==> src/rtl/ej32_pkg.sv <==
// Shared types for the ej32 core: fetch FSM states, opcodes, stack operations.
package ej32_pkg;

    typedef enum logic [1:0] {
        IDLE  = 2'd0,
        REQ   = 2'd1,
        DRAIN = 2'd2
    } fetch_state_t;

    typedef enum logic [7:0] {
        OP_NOP    = 8'h00,
        OP_ICONST = 8'h03,
        OP_IADD   = 8'h60,
        OP_ISUB   = 8'h64,
        OP_GOTO   = 8'ha7,
        OP_IRET   = 8'hac
    } opcode_t;

    typedef enum logic [1:0] {
        SOP_NONE = 2'd0,
        SOP_PUSH = 2'd1,
        SOP_POP  = 2'd2,
        SOP_SWAP = 2'd3
    } stack_op;

endpackage

==> src/rtl/ej32_fetch_if.sv <==
// Fetch unit bus: redirect input, byte memory port and decoder byte stream.
interface ej32_fetch_if #(
    parameter int unsigned ASZ = 17
);
    logic           br_psel;
    logic [ASZ-1:0] br_p;
    logic           mem_req;
    logic [ASZ-1:0] mem_addr;
    logic           mem_ack;
    logic [7:0]     mem_data;
    logic           dec_rdy;
    logic           byte_vld;
    logic [7:0]     byte_o;
    logic [ASZ-1:0] p_o;

    modport master (
        input  br_psel, br_p, mem_ack, mem_data, dec_rdy,
        output mem_req, mem_addr, byte_vld, byte_o, p_o
    );

    modport slave (
        output br_psel, br_p, mem_ack, mem_data, dec_rdy,
        input  mem_req, mem_addr, byte_vld, byte_o, p_o
    );
endinterface

==> src/rtl/ej32_fq.sv <==
// Prefetch byte queue: QD entries, each a byte plus the address it was fetched from.
module ej32_fq #(
    parameter int unsigned QD  = 4,
    parameter int unsigned ASZ = 17
) (
    input  logic                       clk,
    input  logic                       rst,
    input  logic                       push,
    input  logic                       pop,
    input  logic                       flush,
    input  logic [7:0]                 wdata,
    input  logic [ASZ-1:0]             waddr,
    output logic [$clog2(QD+1)-1:0]    count,
    output logic [7:0]                 rdata,
    output logic [ASZ-1:0]             raddr
);
    localparam int unsigned PW = $clog2(QD);
    localparam int unsigned CW = $clog2(QD + 1);

    logic [7:0]     data_q [QD];
    logic [ASZ-1:0] tag_q  [QD];
    logic [PW-1:0]  head;
    logic [PW-1:0]  tail;

    // Pointer and occupancy update; flush empties the queue outright.
    always_ff @(posedge clk) begin
        if (!rst) begin
            head  <= '0;
            tail  <= '0;
            count <= '0;
        end else if (flush) begin
            head  <= '0;
            tail  <= '0;
            count <= '0;
        end else begin
            if (push) tail <= tail + PW'(1);
            if (pop)  head <= head + PW'(1);
            count <= count + CW'(push) - CW'(pop);
        end
    end

    // Entry storage needs no reset: only entries below count are ever read as valid.
    always_ff @(posedge clk) begin
        if (push) begin
            data_q[tail] <= wdata;
            tag_q[tail]  <= waddr;
        end
    end

    assign rdata = data_q[head];
    assign raddr = tag_q[head];
endmodule

==> src/rtl/ej32_fetch.sv <==
// Instruction byte fetch: single-outstanding byte reads into a prefetch queue, with redirect.
module ej32_fetch
    import ej32_pkg::*;
#(
    parameter int unsigned ASZ = 17,
    parameter int unsigned QD  = 4
) (
    input  logic         clk,
    input  logic         rst,
    ej32_fetch_if.master bus
);
    localparam int unsigned CW  = $clog2(QD + 1);
    localparam int unsigned CW1 = CW + 1;

    fetch_state_t   state;
    fetch_state_t   state_nxt;
    logic [ASZ-1:0] fp;
    logic [ASZ-1:0] fp_nxt;
    logic [CW-1:0]  count;
    logic [CW:0]    count_after;
    logic           push;
    logic           pop;
    logic           flush;
    logic [7:0]     head_data;
    logic [ASZ-1:0] head_addr;

    ej32_fq #(.QD(QD), .ASZ(ASZ)) u_fq (
        .clk   (clk),
        .rst   (rst),
        .push  (push),
        .pop   (pop),
        .flush (flush),
        .wdata (bus.mem_data),
        .waddr (fp),
        .count (count),
        .rdata (head_data),
        .raddr (head_addr)
    );

    // State and fetch pointer registers.
    always_ff @(posedge clk) begin
        if (!rst) begin
            state <= IDLE;
            fp    <= '0;
        end else begin
            state <= state_nxt;
            fp    <= fp_nxt;
        end
    end

    // Next state, fetch pointer and queue controls; a redirect cancels any push or pop.
    always_comb begin
        state_nxt   = state;
        fp_nxt      = fp;
        flush       = bus.br_psel;
        pop         = (count != '0) && bus.dec_rdy && !bus.br_psel;
        push        = (state == REQ) && bus.mem_ack && !bus.br_psel;
        count_after = CW1'(count) + CW1'(push) - CW1'(pop);
        case (state)
            IDLE: begin
                if (bus.br_psel) begin
                    fp_nxt    = bus.br_p;
                    state_nxt = REQ;
                end else if (count < CW'(QD)) begin
                    state_nxt = REQ;
                end
            end
            REQ: begin
                if (bus.br_psel) begin
                    fp_nxt    = bus.br_p;
                    state_nxt = bus.mem_ack ? REQ : DRAIN;
                end else if (bus.mem_ack) begin
                    fp_nxt    = fp + ASZ'(1);
                    state_nxt = (count_after < CW1'(QD)) ? REQ : IDLE;
                end
            end
            DRAIN: begin
                // The ack that ends the drain also ends it under a fresh redirect,
                // otherwise the FSM would wait for an ack that never comes.
                if (bus.br_psel) fp_nxt = bus.br_p;
                if (bus.mem_ack) state_nxt = REQ;
            end
            default: state_nxt = IDLE;
        endcase
    end

    assign bus.mem_req  = (state == REQ);
    assign bus.mem_addr = fp;
    assign bus.byte_vld = (count != '0);
    assign bus.byte_o   = head_data;
    assign bus.p_o      = head_addr;
endmodule

==> src/flat_wrapper.sv <==
// flat-port wrapper written by rule: the top's interface ports become plain ports
module ej32_fetch_flat import ej32_pkg::*;
#(
    parameter int unsigned ASZ = 17,
    parameter int unsigned QD  = 4
)
  (clk, rst, bus_br_psel, bus_br_p, bus_mem_ack, bus_mem_data, bus_dec_rdy, bus_mem_req, bus_mem_addr, bus_byte_vld, bus_byte_o, bus_p_o);
  ej32_fetch_if #(.ASZ(ASZ)) bus_i ();
  input  logic clk;
  input  logic rst;
  input wire logic [$bits(bus_i.br_psel)-1:0] bus_br_psel;
  input wire logic [$bits(bus_i.br_p)-1:0] bus_br_p;
  input wire logic [$bits(bus_i.mem_ack)-1:0] bus_mem_ack;
  input wire logic [$bits(bus_i.mem_data)-1:0] bus_mem_data;
  input wire logic [$bits(bus_i.dec_rdy)-1:0] bus_dec_rdy;
  output wire logic [$bits(bus_i.mem_req)-1:0] bus_mem_req;
  output wire logic [$bits(bus_i.mem_addr)-1:0] bus_mem_addr;
  output wire logic [$bits(bus_i.byte_vld)-1:0] bus_byte_vld;
  output wire logic [$bits(bus_i.byte_o)-1:0] bus_byte_o;
  output wire logic [$bits(bus_i.p_o)-1:0] bus_p_o;
  assign bus_i.br_psel = bus_br_psel;
  assign bus_i.br_p = bus_br_p;
  assign bus_i.mem_ack = bus_mem_ack;
  assign bus_i.mem_data = bus_mem_data;
  assign bus_i.dec_rdy = bus_dec_rdy;
  assign bus_mem_req = bus_i.mem_req;
  assign bus_mem_addr = bus_i.mem_addr;
  assign bus_byte_vld = bus_i.byte_vld;
  assign bus_byte_o = bus_i.byte_o;
  assign bus_p_o = bus_i.p_o;
  ej32_fetch #(.ASZ(ASZ), .QD(QD)) u_core (.clk(clk), .rst(rst), .bus(bus_i));
endmodule
==> config.mk <==
export PLATFORM = asap7
export DESIGN_NAME = ej32_fetch_flat
export DESIGN_NICKNAME = d
export VERILOG_FILES = /design/src/rtl/ej32_pkg.sv /design/src/rtl/ej32_fetch_if.sv /design/src/rtl/ej32_fq.sv /design/src/rtl/ej32_fetch.sv /design/src/flat_wrapper.sv
export SDC_FILE = /design/constraint.sdc
export NUM_CORES = 1
export LEC_CHECK = 0
export ABC_AREA = 1
export BUFFER_PORTS_ARGS = -buffer_cell BUFx2_ASAP7_75t_R
export CORE_MARGIN = 1
export CORE_UTILIZATION = 45
export CORNER = TC
export CTS_BUF_LIST = BUFx8_ASAP7_75t_R
export DETAILED_ROUTE_END_ITERATION = 6
export GPL_ROUTABILITY_DRIVEN = 0
export PLACE_DENSITY = 0.79
export SLEW_MARGIN = 20
export SYNTH_ARGS = -nofsm -noshare
export SYNTH_HDL_FRONTEND = slang
export SYNTH_HIERARCHICAL = 1
export SYNTH_MINIMUM_KEEP_SIZE = 0
export SYNTH_SLANG_ARGS = --single-unit
export TNS_END_PERCENT = 5
==> constraint.sdc <==
# times in ps, capacitances in fF
create_clock -name clk -period 320 [get_ports clk]
set_input_delay 48 -clock clk [delete_from_list [all_inputs] [get_ports clk]]
set_output_delay 48 -clock clk [all_outputs]
set_load 1 [all_outputs]
==> run metrics, run 1 <==
run status=finished clean; Core ar.=229.4 sq um; GRT Overall Usage=7.884%; Clk Latency, worst-skew pair=63 ps; cell taking the most area after synthesis=DFFHQNx1; Crit. End Element=output port; Num CTS Buffers=17; top cell type's share of synthesized area=35.76%; Hold Path Sink=u_core/bus.mem_addr[14]; reg2reg path depth=9; post-synthesis sequential area ratio=35.76%; Max stage delay on crit path=76 ps; Post-Layout Inst Area=114.4 sq um; yosys synthesis warning count=34; # H-tree levels=4; # port buffers=73; placed cell area=109.5 sq um; Peak Freq=3211 MHz; worst hold path type=input port to flop; initial drt markers=135; CP arrival=263 ps; total die area=296.8 sq um; Slew @ Worst Pin=125.2 ps; Slew HR=60.88%; FF+latch count, synth=128; hold depth=3; Final min period=311.4 ps; vias in the first global route=6,258; crit-path max FO=40; kind of critical path=flop to output port; grt ovf=0; R2R Setup Slk=22 ps; top cells by area, synth=DFFHQNx1, OAI21x1, NAND2x1; total number of vias=6,936; utilization after layout=49.87%; Routed Wire Length=1.881 mm; RR Startpoint=u_core/state[0]; Design Power=1.227 mW; clk root buf=BUFx8; first-pass GRT wire length=3.076 mm; Hold Crit Start=bus_br_p[14]; MaxCap Viol Count=0; die height=17.23 um; share of cells above drive strength 1=26.46%; Buffers & Inverters on Critical Path=2; post-DP HPWL=1.257 mm; post-layout net count=906; LEAKAGE=104.0 nW; Residual DRC=0; Synth Instances=821; Syn Nets=852; Starting Density=45.49%; area occupied by multi-input gates=54.84 sq um; Post-Syn Area per Cell=0.1271 sq um; Layout area overhead=9.639%; mean routed wirelength per cell=1.881 um; Final setup viols=0; deepest clock path buffer count=2; Detailed Routing Iterations Pass 1=4; setup ws final=8.583 ps; Post-Syn Area=104.4 sq um; site row count=56; Power Dens Cells=10,720 nW/um^2; Seq. cell area=37.37 sq um; Main synth FF type=DFFHQNx1; FFs w/ async S/R, synth=0%; TritonCTS clock tree=built; Largest delay share family, worst path=flip-flops; dpl ws=21.43 ps; Distinct cells, synth=34; clock slew at reported path FFs=16 ps; Vias/cell=6.936; WP data required=272 ps; clock sinks=128; I/O pin count=74; CP max-delay cell=DFFHQNx3; worst-path cell chain=BUFx10 -> OA21x2 -> AOI22x1 -> BUFx2; final worst-path cycle share=97.32%; number of fill cells=1,113; Setup Skew=5.239 ps; Antenna Cells=0; CP Launch Type=flop; Final Hold Vio Count=0; largest net degree at the start of global routing=61; Post-DRT Antenna Nets=0; Die Wd=17.23 um; R2R Path End=u_core/bus.mem_addr[1]; VDD IR max=3.566 mV; Final Max Tran Viols=0
## synth_stat cells, types with 2 or more instances
library cell,count
AO21x1,41
AOI221x1,3
AND4x1,2
AOI22x1,25
NAND2x2,4
AOI211x1,2
OA211x2,2
BUFx3,4
BUFx2,42
AOI21x1,11
AO22x1,2
INVx2,9
NAND3x1,28
OA21x2,67
AND3x1,8
BUFx12f,5
INVx1,129
XOR2x2,5
NAND2x1,92
INVx4,2
OR3x1,5
BUFx6f,8
AND2x2,11
DFFHQNx1,128
NOR2x1,16
OAI21x1,162
## stage by stage
step / hold slack (ps) / TNS, ps / std cells
after floorplan: 57.44 / -37.71 / 821
after global placement: 61.09 / 0 / 968
after detailed placement: 61.77 / 0 / 968
after CTS: 9.607 / 0 / 1000
after global routing: 9.405 / -0.6116 / 1000
final: 11.52 / 0 / 1000
## cells in the final DEF, fill, tap and decap left out, types with 2 or more instances in the layout
cell      count
AO21x1       41
AOI22x1      25
BUFx2        73
BUFx3        14
DFFHQNx1    126
OAI21x1     162
INVx1       129
INVx2         8
INVx4         9
AOI21x1      11
AOI221x1      3
OR3x1         5
NOR2x2        2
AND2x2        9
NAND2x2       4
AND3x1        8
AO22x1        2
NAND3x1      28
AND2x4        3
NAND2x1      92
OA211x2       2
NOR2x1       15
BUFx8        21
INVx3         3
OA21x2       67
BUFx6f        5
XOR2x2        5
AND4x1        2
AOI211x1      2
## sequential cells by signal (all words and copies together) (netlist names), named ones only
register             cells
u_core/u_fq/data_q      32
u_core/u_fq/tail         2
u_core/u_fq/tag_q       68
u_core/bus.mem_addr     17
u_core/state             2
u_core/u_fq/head         2
u_core/u_fq/count        3
## area by class of cell
type | instances | share of cell area [%]
Clock inverter | 11 | 0.8537
Clock buffer | 21 | 3.211
Timing Repair Buffer | 94 | 6.817
Inverter | 141 | 5.683
Sequential cell | 128 | 32.66
Tap cell | 112 | 2.854
Multi-Input combinational cell | 493 | 47.92
## layer usage
metal	routed length (um)	global-route usage, %	part of all wire [%]	vias to the layer above
M1	-	-	-	2778
M2	781	19.16	42	3777
M3	914	15.09	49	332
M4	151	2.562	8.0	49
M5	33	1.705	1.8	0
M6	0	0	0	0
M7	0	0	0	-
## report_power, final
part / switching (mW) / internal (mW) / total, mW / leakage, nW
sequential: 0.0168 / 0.532 / 0.549 / 28.6
combinational: 0.145 / 0.0966 / 0.242 / 69.3
clock: 0.198 / 0.238 / 0.436 / 6.16
total: 0.361 / 0.866 / 1.23 / 104
## tightest hold or removal path: stages
cell and delay (ps):
BUFx2 15, NAND2x1 13, AOI21x1 11
## timing repair
action / in CTS / in global routing
resized for setup: 2 / 3
setup endpoints to repair: 8 / 10
hold buffers: 0 / 0
cloned: 0 / 0
setup buffers: 0 / 0
pin swaps: 0 / 8
## how the worst max path moves through the flow
stage | from | endpoint | depth (start not counted)
6_report | flop | bus_p_o[11] | 4
5_1_grt | flop | bus_p_o[11] | 4
4_1_cts | flop | bus_p_o[16] | 4
3_5_place_dp | u_core/state[0] | u_core/u_fq/count[2] | 10
3_3_place_gp | u_core/state[0] | u_core/u_fq/count[2] | 10
2_1_floorplan | u_core/state[0] | u_core/u_fq/count[2] | 13
## kinds of logic after synthesis
logic type	Yosys count	share of synthesized area, %
buffers and inverters	200	11.86
adders and majority gates	1	0.1956
and+or+nand+nor	172	17.20
xor gates and xnor gates	5	0.7684
DFF	128	35.76
AOI/OAI and AO/OA	315	34.21
No activity file was read; power rests on OpenSTA's default activity.
==> run 2, diff against run 1 <==
Settings changed: CORE_UTILIZATION 45 to 30, PLACE_DENSITY 0.79 to 0.6.
Clock period 320 ps to 400 ps, I/O delays scaled along.
==> run 2 against run 1 <==
Wire length rose by 12%. Cell count rose by 2.0%. Die area rose by 44%. Utilization fell by 16 points. Global-route usage fell by 1.8 points. Worst setup slack improved by 6.9 ps. First-iteration DRC count fell by 14%. Critical path type unchanged. Highest routed layer unchanged.
==> run metrics, run 2 (same netlist as run 1, synthesis figures left out) <==
MaxCap Viol Count=0; clock slew at reported path FFs=16 ps; Post-Layout Cell Count=1,020; Num CTS Buffers=17; most common cell after layout, fill and taps aside=OAI21x1; I/O pin count=74; worst hold path type=input port to flop; TritonCTS clock tree=built; # H-tree levels=4; dpl ws=90.57 ps; Crit. End Element=output port; Largest register FFs=68; run status=finished clean; CP Launch Type=flop; site row count=68; Final setup viols=0; post-DP HPWL=1.401 mm; share of cells above drive strength 1=25.68%; total number of vias=6,678; Largest delay share family, worst path=buffers and inverters; GRT Overall Usage=6.051%; Reg with most FFs=u_core/u_fq/tag_q; post-layout net count=902; area occupied by multi-input gates=54.66 sq um; # port buffers=73; deepest clock path buffer count=2; Max stage delay on crit path=68 ps; Starting Density=30.60%; crit-path max FO=42; hold slack=22.59 ps; Routed Wire Length=2.105 mm; # resized after CTS=0; gr busiest metal=M2; Post-DRT Antenna Nets=0; most frequent cells in the layout=OAI21x1, INVx1, DFFHQNx1; die height=20.65 um; Antenna Cells=0; mean routed wirelength per cell=2.064 um; Slew HR=49.72%; initial drt markers=116; RSZ-0062 raised after global routing=no; CP arrival=324 ps; Detailed Routing Iterations Pass 1=3; M3 GRT Util=11.44%; Power Dens Cells=8292 nW/um^2; setup_tns=0 ps; worst-path cell chain=BUFx6f -> BUFx24 -> OA21x2 -> AOI22x1 -> BUFx2; clock sinks=128; Core ar.=341.1 sq um; Vias/cell=6.547; cell count after placement=986; Clk Latency, worst-skew pair=63 ps; number of fill cells=1,629; vias in the first global route=6,180; Final min period=384.5 ps; clk root buf=BUFx8; Final Hold Vio Count=0; Setup Skew=4.451 ps; Slew @ Worst Pin=160.9 ps; largest net degree at the start of global routing=101; kind of critical path=flop to output port; Final Max Tran Viols=0; M2 Use GR=14.58%; WP data required=340 ps; first-pass GRT wire length=3.264 mm; Peak Freq=2601 MHz; LEAKAGE=103.2 nW; Layout area overhead=9.527%; VDD IR max=2.829 mV; Buffers & Inverters on Critical Path=3; CP max-delay cell=DFFHQNx3; final worst-path cycle share=96.12%; Residual DRC=0; total die area=426.5 sq um; M4 Use GR=1.970%; setup ws final=15.52 ps; Die Wd=20.65 um; Seq. cell area=37.37 sq um; grt ovf=0
-- run 2: changes by cell type in the layout (fill, tap and decap cells not counted), moves of 2 or more --
cell	before	now
INVx4	9	5
AND2x4	3	1
BUFx8	21	18
AND2x2	9	11
INVx2	8	14
INVx1	129	132
BUFx3	14	10
-- run 2: repair_timing --
item	4_1_cts	5_1_grt
hold buffers	0	0
endpoints found under the hold margin	0	0
setup endpoints to repair	0	1
setup buffers	0	0
-- run 2: stage by stage --
step | power, mW | area, sq um | util [%]
floorplan | 0.6060 | 104.4 | -
global placement | 0.6463 | 109.5 | 32.10
detailed placement | 0.6477 | 109.5 | 32.10
CTS | 0.9549 | 113.5 | 33.29
global route | 0.9770 | 114.3 | 33.52
finish | 0.9479 | 114.3 | 33.52
-- run 2: where the power goes --
| part | switching (mW) | internal (mW) |
|---|---|---|
| combinational | 0.117 | 0.0767 |
| clock | 0.152 | 0.163 |
| sequential | 0.0132 | 0.426 |
-- run 2: per-layer routing --
layer / vias to the layer above / wire length (um)
M4: 53 / 130
M6: 0 / 0
M2: 3611 / 936
M5: 0 / 49
M1: 2770 / -
M7: - / 0
M3: 244 / 988
-- run 2: worst min-delay path: cells and delay by family --
family | cells | cell delay (ps)
AO/OA/AOI/OAI | 1 | 10
buffers and inverters | 1 | 16
AND/OR/NAND/NOR | 1 | 12
-- run 2: path summary, 6_finish.rpt --
check,start,to,slack [ps],depth (start not counted)
worst max-delay path,flop,bus_p_o[3],16,5
worst min-delay path,bus_br_p[14],u_core/bus.mem_addr[14],23,3
worst max register to register,u_core/state[0],u_core/u_fq/tag_q[2][15],90,8
worst min register to register,u_core/u_fq/data_q[2][1],u_core/u_fq/data_q[2][1],61,3
-- run 2: cell type report --
cell class | instances | share of cell area (%)
Clock buffer | 18 | 2.755
Tap cell | 136 | 3.469
Sequential cell | 128 | 32.69
Timing Repair Buffer | 90 | 6.773
Multi-Input combinational cell | 493 | 47.82
Inverter | 141 | 5.689
Clock inverter | 14 | 0.8036
